File: src/rtl/reg_file_stim_gen.sv
// Stimulus generator for a register file: writes every entry, then reads each one back and checks it against a shadow copy.
// Optional macro STIM_GEN_RAND_DATA_EN selects LFSR data instead of the (index + 0x10) pattern.
module reg_file_stim_gen #(
  parameter int         D_BIT = 8,
  parameter int         W     = 3,
  parameter logic [7:0] SEED  = 8'hA5
) (
  input  logic             clk,
  input  logic             rst,
  input  logic             start,
  input  logic [D_BIT-1:0] q,
  output logic             wr_en,
  output logic [W-1:0]     w_addr,
  output logic [D_BIT-1:0] w_data,
  output logic [W-1:0]     r_addr,
  output logic [D_BIT-1:0] gold,
  output logic             busy,
  output logic             done,
  output logic             pass,
  output logic [7:0]       err_cnt
);

  localparam int DEPTH = 1 << W;

  typedef enum logic [1:0] {S_IDLE, S_WRITE, S_READ, S_DONE} state_t;

  state_t           state_q, state_d;
  logic [W-1:0]     idx_q, idx_d;
  logic [7:0]       err_q, err_d;
  logic [7:0]       src8;
  logic [D_BIT-1:0] data_word;
  logic [D_BIT-1:0] shadow_rd;
  logic [D_BIT-1:0] shadow_q [DEPTH];

`ifdef STIM_GEN_RAND_DATA_EN
  logic [7:0] lfsr_q, lfsr_d;

  // x^8 + x^6 + x^5 + x^4 + 1, advanced only while words are being written
  always_comb begin
    lfsr_d = lfsr_q;
    if (state_q == S_WRITE)
      lfsr_d = {lfsr_q[6:0], lfsr_q[7] ^ lfsr_q[5] ^ lfsr_q[4] ^ lfsr_q[3]};
  end

  always_ff @(posedge clk or negedge rst) begin
    if (!rst) lfsr_q <= SEED;
    else      lfsr_q <= lfsr_d;
  end

  assign src8 = lfsr_q;
`else
  logic unused_seed;
  assign unused_seed = ^SEED;
  assign src8        = 8'(idx_q) + 8'h10;
`endif

  // LSB-aligned fit of the 8-bit source onto the data width
  for (genvar gi = 0; gi < D_BIT; gi++) begin : g_word
    if (gi < 8) begin : g_src
      assign data_word[gi] = src8[gi];
    end else begin : g_pad
      assign data_word[gi] = 1'b0;
    end
  end

  always_ff @(posedge clk) begin
    if (state_q == S_WRITE) shadow_q[idx_q] <= data_word;
  end

  assign shadow_rd = shadow_q[idx_q];

  always_ff @(posedge clk or negedge rst) begin
    if (!rst) begin
      state_q <= S_IDLE;
      idx_q   <= '0;
      err_q   <= '0;
    end else begin
      state_q <= state_d;
      idx_q   <= idx_d;
      err_q   <= err_d;
    end
  end

  always_comb begin
    state_d = state_q;
    idx_d   = idx_q;
    err_d   = err_q;
    case (state_q)
      S_IDLE, S_DONE: begin
        if (start) begin
          state_d = S_WRITE;
          idx_d   = '0;
          err_d   = '0;
        end
      end
      S_WRITE: begin
        idx_d = idx_q + 1'b1;
        if (idx_q == '1) begin
          state_d = S_READ;
          idx_d   = '0;
        end
      end
      S_READ: begin
        if ((q != shadow_rd) && (err_q != 8'hFF)) err_d = err_q + 8'd1;
        idx_d = idx_q + 1'b1;
        if (idx_q == '1) begin
          state_d = S_DONE;
          idx_d   = '0;
        end
      end
      default: state_d = S_IDLE;
    endcase
  end

  always_comb begin
    wr_en  = 1'b0;
    w_addr = '0;
    w_data = '0;
    r_addr = '0;
    gold   = '0;
    busy   = 1'b0;
    done   = 1'b0;
    pass   = 1'b0;
    case (state_q)
      S_WRITE: begin
        wr_en  = 1'b1;
        w_addr = idx_q;
        w_data = data_word;
        busy   = 1'b1;
      end
      S_READ: begin
        r_addr = idx_q;
        gold   = shadow_rd;
        busy   = 1'b1;
      end
      S_DONE: begin
        done = 1'b1;
        pass = (err_q == 8'd0);
      end
      default: ;
    endcase
  end

  assign err_cnt = err_q;

endmodule

File: config.mk
export PLATFORM = ihp-sg13g2
export DESIGN_NAME = reg_file_stim_gen
export DESIGN_NICKNAME = d
export VERILOG_FILES = /design/src/rtl/reg_file_stim_gen.sv
export SDC_FILE = /design/constraint.sdc
export NUM_CORES = 1
export LEC_CHECK = 0
export ABC_CLOCK_PERIOD_IN_PS = 2550
export BUFFER_PORTS_ARGS = -buffer_cell sg13g2_buf_4
export CAP_MARGIN = 20
export CORE_UTILIZATION = 55
export DETAILED_ROUTE_END_ITERATION = 8
export PLACE_DENSITY = 0.88
export SYNTH_ARGS = -nofsm -noshare
export SYNTH_HDL_FRONTEND = slang
export SYNTH_SLANG_ARGS = --single-unit
File: constraint.sdc
create_clock -name clk -period 2.55 [get_ports clk]
set_input_delay 0.3825 -clock clk [delete_from_list [all_inputs] [get_ports clk]]
set_output_delay 0.3825 -clock clk [all_outputs]
set_load 0.05 [all_outputs]
==> flow_summary.yaml <==
power:
  fin_total_pwr_w: 0.00206
  cellPowerDensity_nw_per_um2: 486
  ir_worst_vdd_uv: 5590
  leakagePower_nw: 135
timing:
  setup_viol: 0
  hold_viol: 0
  max_slew.worst_pin.slew_ns: 0.320
  drv_fanout: 0
  max_freq_mhz: 547
  skew_ns: 0.00384
  period_share_pct: 71.8
  max_slew_margin_pct: 87.3
  period_needed_ns: 1.83
  drv_slew: 0
  fin_tns_setup_ns: 0
  grt_setup_unrepaired: "no"
die:
  core-area_sq_um: 5950
  fp.dieH_um: 114
  start_util_pct: 58.3
  die_w_um: 114
  die-area_sq_um: 13100
  rows: 20
  tapCellCount: 0
  ioPinCount: 45
clocking:
  cts_resized: 0
  clk_latency_ns: 0.22
  cts_buffers: 9
  cts.sink_count: 37
  holdBufCountCts: 0
  cts_buffer_depth: 2
  cts_setup_buffers: 0
  cts_tree: "done"
  cts.clk_slew.worst_paths_ns: 0.04
  clock_tree.root_cell: "buf_4"
  cts_max_level: 3
job:
  cap_viol_max_count: 0
global_route:
  grt_pass1_wl_um: 9530
  grt_max_degree: 9
  grt_usage_pct: 6.88
  grt_antenna_before_repair: 0
  grt.overflow.total: 0
  grt_pass1_vias: 1490
placed_design:
  portBuffers: 36
  place.gp.congestion: 0.509
  place_hpwl_um: 4860
synthesis:
  yosysSeqAreaShare_pct: 52.2
  synth.distinct_cells: 29
  synth_seq_cells: 37
  synth_cells: 198
  syn_area_sq_um: 3470
  avgSynthCellArea_sq_um: 17.5
  synth_ff_type: "dfrbpq_1"
  yosysWarningCount: 1
drt:
  ant_nets: 0
  routed-wl-metal3_um: 2370
  routed-wl-metal4_um: 190
  drt_iter0_markers: 78
  viasPerCell: 5.52
  dr.pass1.iters: 4
  drt_drc_violations_left: 0
  vias: 1456
  wirelength_metal2_um: 3340
  wirelength_um: 5900
  wl_per_cell_um: 22.3
final_layout:
  n_antenna_cell: 0
  area_delta_synth_final_pct: 21.8
  final_common_cell: "buf_4"
  final_cell_mix: "buf_4 (45), dfrbpq_1 (37), tiehi (24)"
  num-fill-cells: 274
  drive_gt1_share_pct: 17.4
  fin_nets: 274
setup_path:
  crit_family: "buffers and inverters"
  crit_arrival_ns: 1.45
  required_ns: 2.17
  crit_buf_inv: 3
  criticalPathCategory: "reg2out"
  cp_slowest_cell: "dfrbpq_1"
  max_stage_delay_ns: 0.27
  startpoint_type: "flip-flop"
  worstPathMaxFanout: 8
  r2r_slack_ns: 0.85
  crit_chain: "buf_1, buf_1, mux2_1, mux4_1, and2_1, buf_4"
  worst_setup_path_end_kind: "output port"
  cpMostUsedCell: "buf_1"
hold_path:
  hp-class: "reg2reg"
run_status:
  status: "finished clean"
synth_stat cells (8+ instances only):
cell | count | area (sq um)
or2_1 | 12 | 109
dfrbpq_1 | 37 | 1810
nand2_1 | 12 | 87.1
and2_1 | 14 | 127
o21ai_1 | 12 | 109
inv_1 | 16 | 87.1
nor3_1 | 8 | 72.6
nor2b_1 | 8 | 72.6
mux2_1 | 11 | 200
nand3_1 | 9 | 81.6
buf_1 | 16 | 116
path summary, 6_finish.rpt:
kind                                   to  depth (start not counted)      startpoint
max reg2reg                    err_cnt[3]                          8        idx_q[0]
min reg2reg                shadow_q[4][1]                          1  shadow_q[4][1]
min in group asynchronous      err_cnt[3]                          1             rst
min                        shadow_q[4][1]                          1  shadow_q[4][1]
max                               gold[1]                          6        idx_q[0]
max in group asynchronous      state_q[0]                          2             rst
power by group:
part | switching, W | internal, W
logic | 0.000449 | 0.000321
clock network | 0.000131 | 0.000133
registers | 0.0000779 | 0.000944
through the flow:
step | instances | hold WS [ns] | cell area [sq um] | worst slack, ns | util, %
finish | 264 | 0.279 | 4230 | 0.720 | 71.0
global route | 264 | 0.289 | 4230 | 0.608 | 71.0
CTS | 264 | 0.282 | 4230 | 0.717 | 71.0
detailed placement | 252 | 0.269 | 4080 | 0.867 | 68.6
global placement | 252 | 0.263 | 4080 | 0.949 | 68.6
floorplan | 228 | 0.254 | 3690 | 0.830 | -
cell type report:
class                   instances  area (sq um)  area share, %
multi-input cells             123          1370           32.4
clock buffers                   9           131           3.09
clock inverters                 3          16.3          0.386
repair buffers                 44           581           13.7
flip-flops and latches         37          1810           42.9
tie cells                      32           232           5.49
inverters                      16          87.1           2.06
state kept, by name (all words and copies together) (netlist names):
| register | cells |
|---|---|
| idx_q | 3 |
| shadow_q | 24 |
| state_q | 2 |
| err_cnt | 8 |
worst register-to-register path, stage by stage, from the launching register on:
cell      delay (ns)
dfrbpq_1        0.27
buf_1           0.20
buf_1           0.16
mux2_1          0.19
mux4_1          0.20
xor2_1          0.12
o21ai_1         0.21
a22oi_1         0.13
o21ai_1         0.10
routing by layer:
metal | vias up | global-route usage [%] | share of wire (%)
Metal5 | - | 0 | 0
Metal4 | 0 | 0 | 3.2
Metal2 | 646 | 19.0 | 57
Metal1 | 781 | - | -
Metal3 | 29 | 9.63 | 40
kinds of logic (layout without fill, tap and decap cells):
logic type / Yosys count / after routing / synth area share [%]
xor+xnor: 3 / 3 / 1.25
compound gates: 21 / 21 / 6.06
mux: 15 / 15 / 10.1
simple gates: 84 / 84 / 22.0
flops: 37 / 37 / 52.2
other cells: 2 / 32 / 0.418
buf+inv: 36 / 72 / 7.95
(Power assumes the default switching activity.)
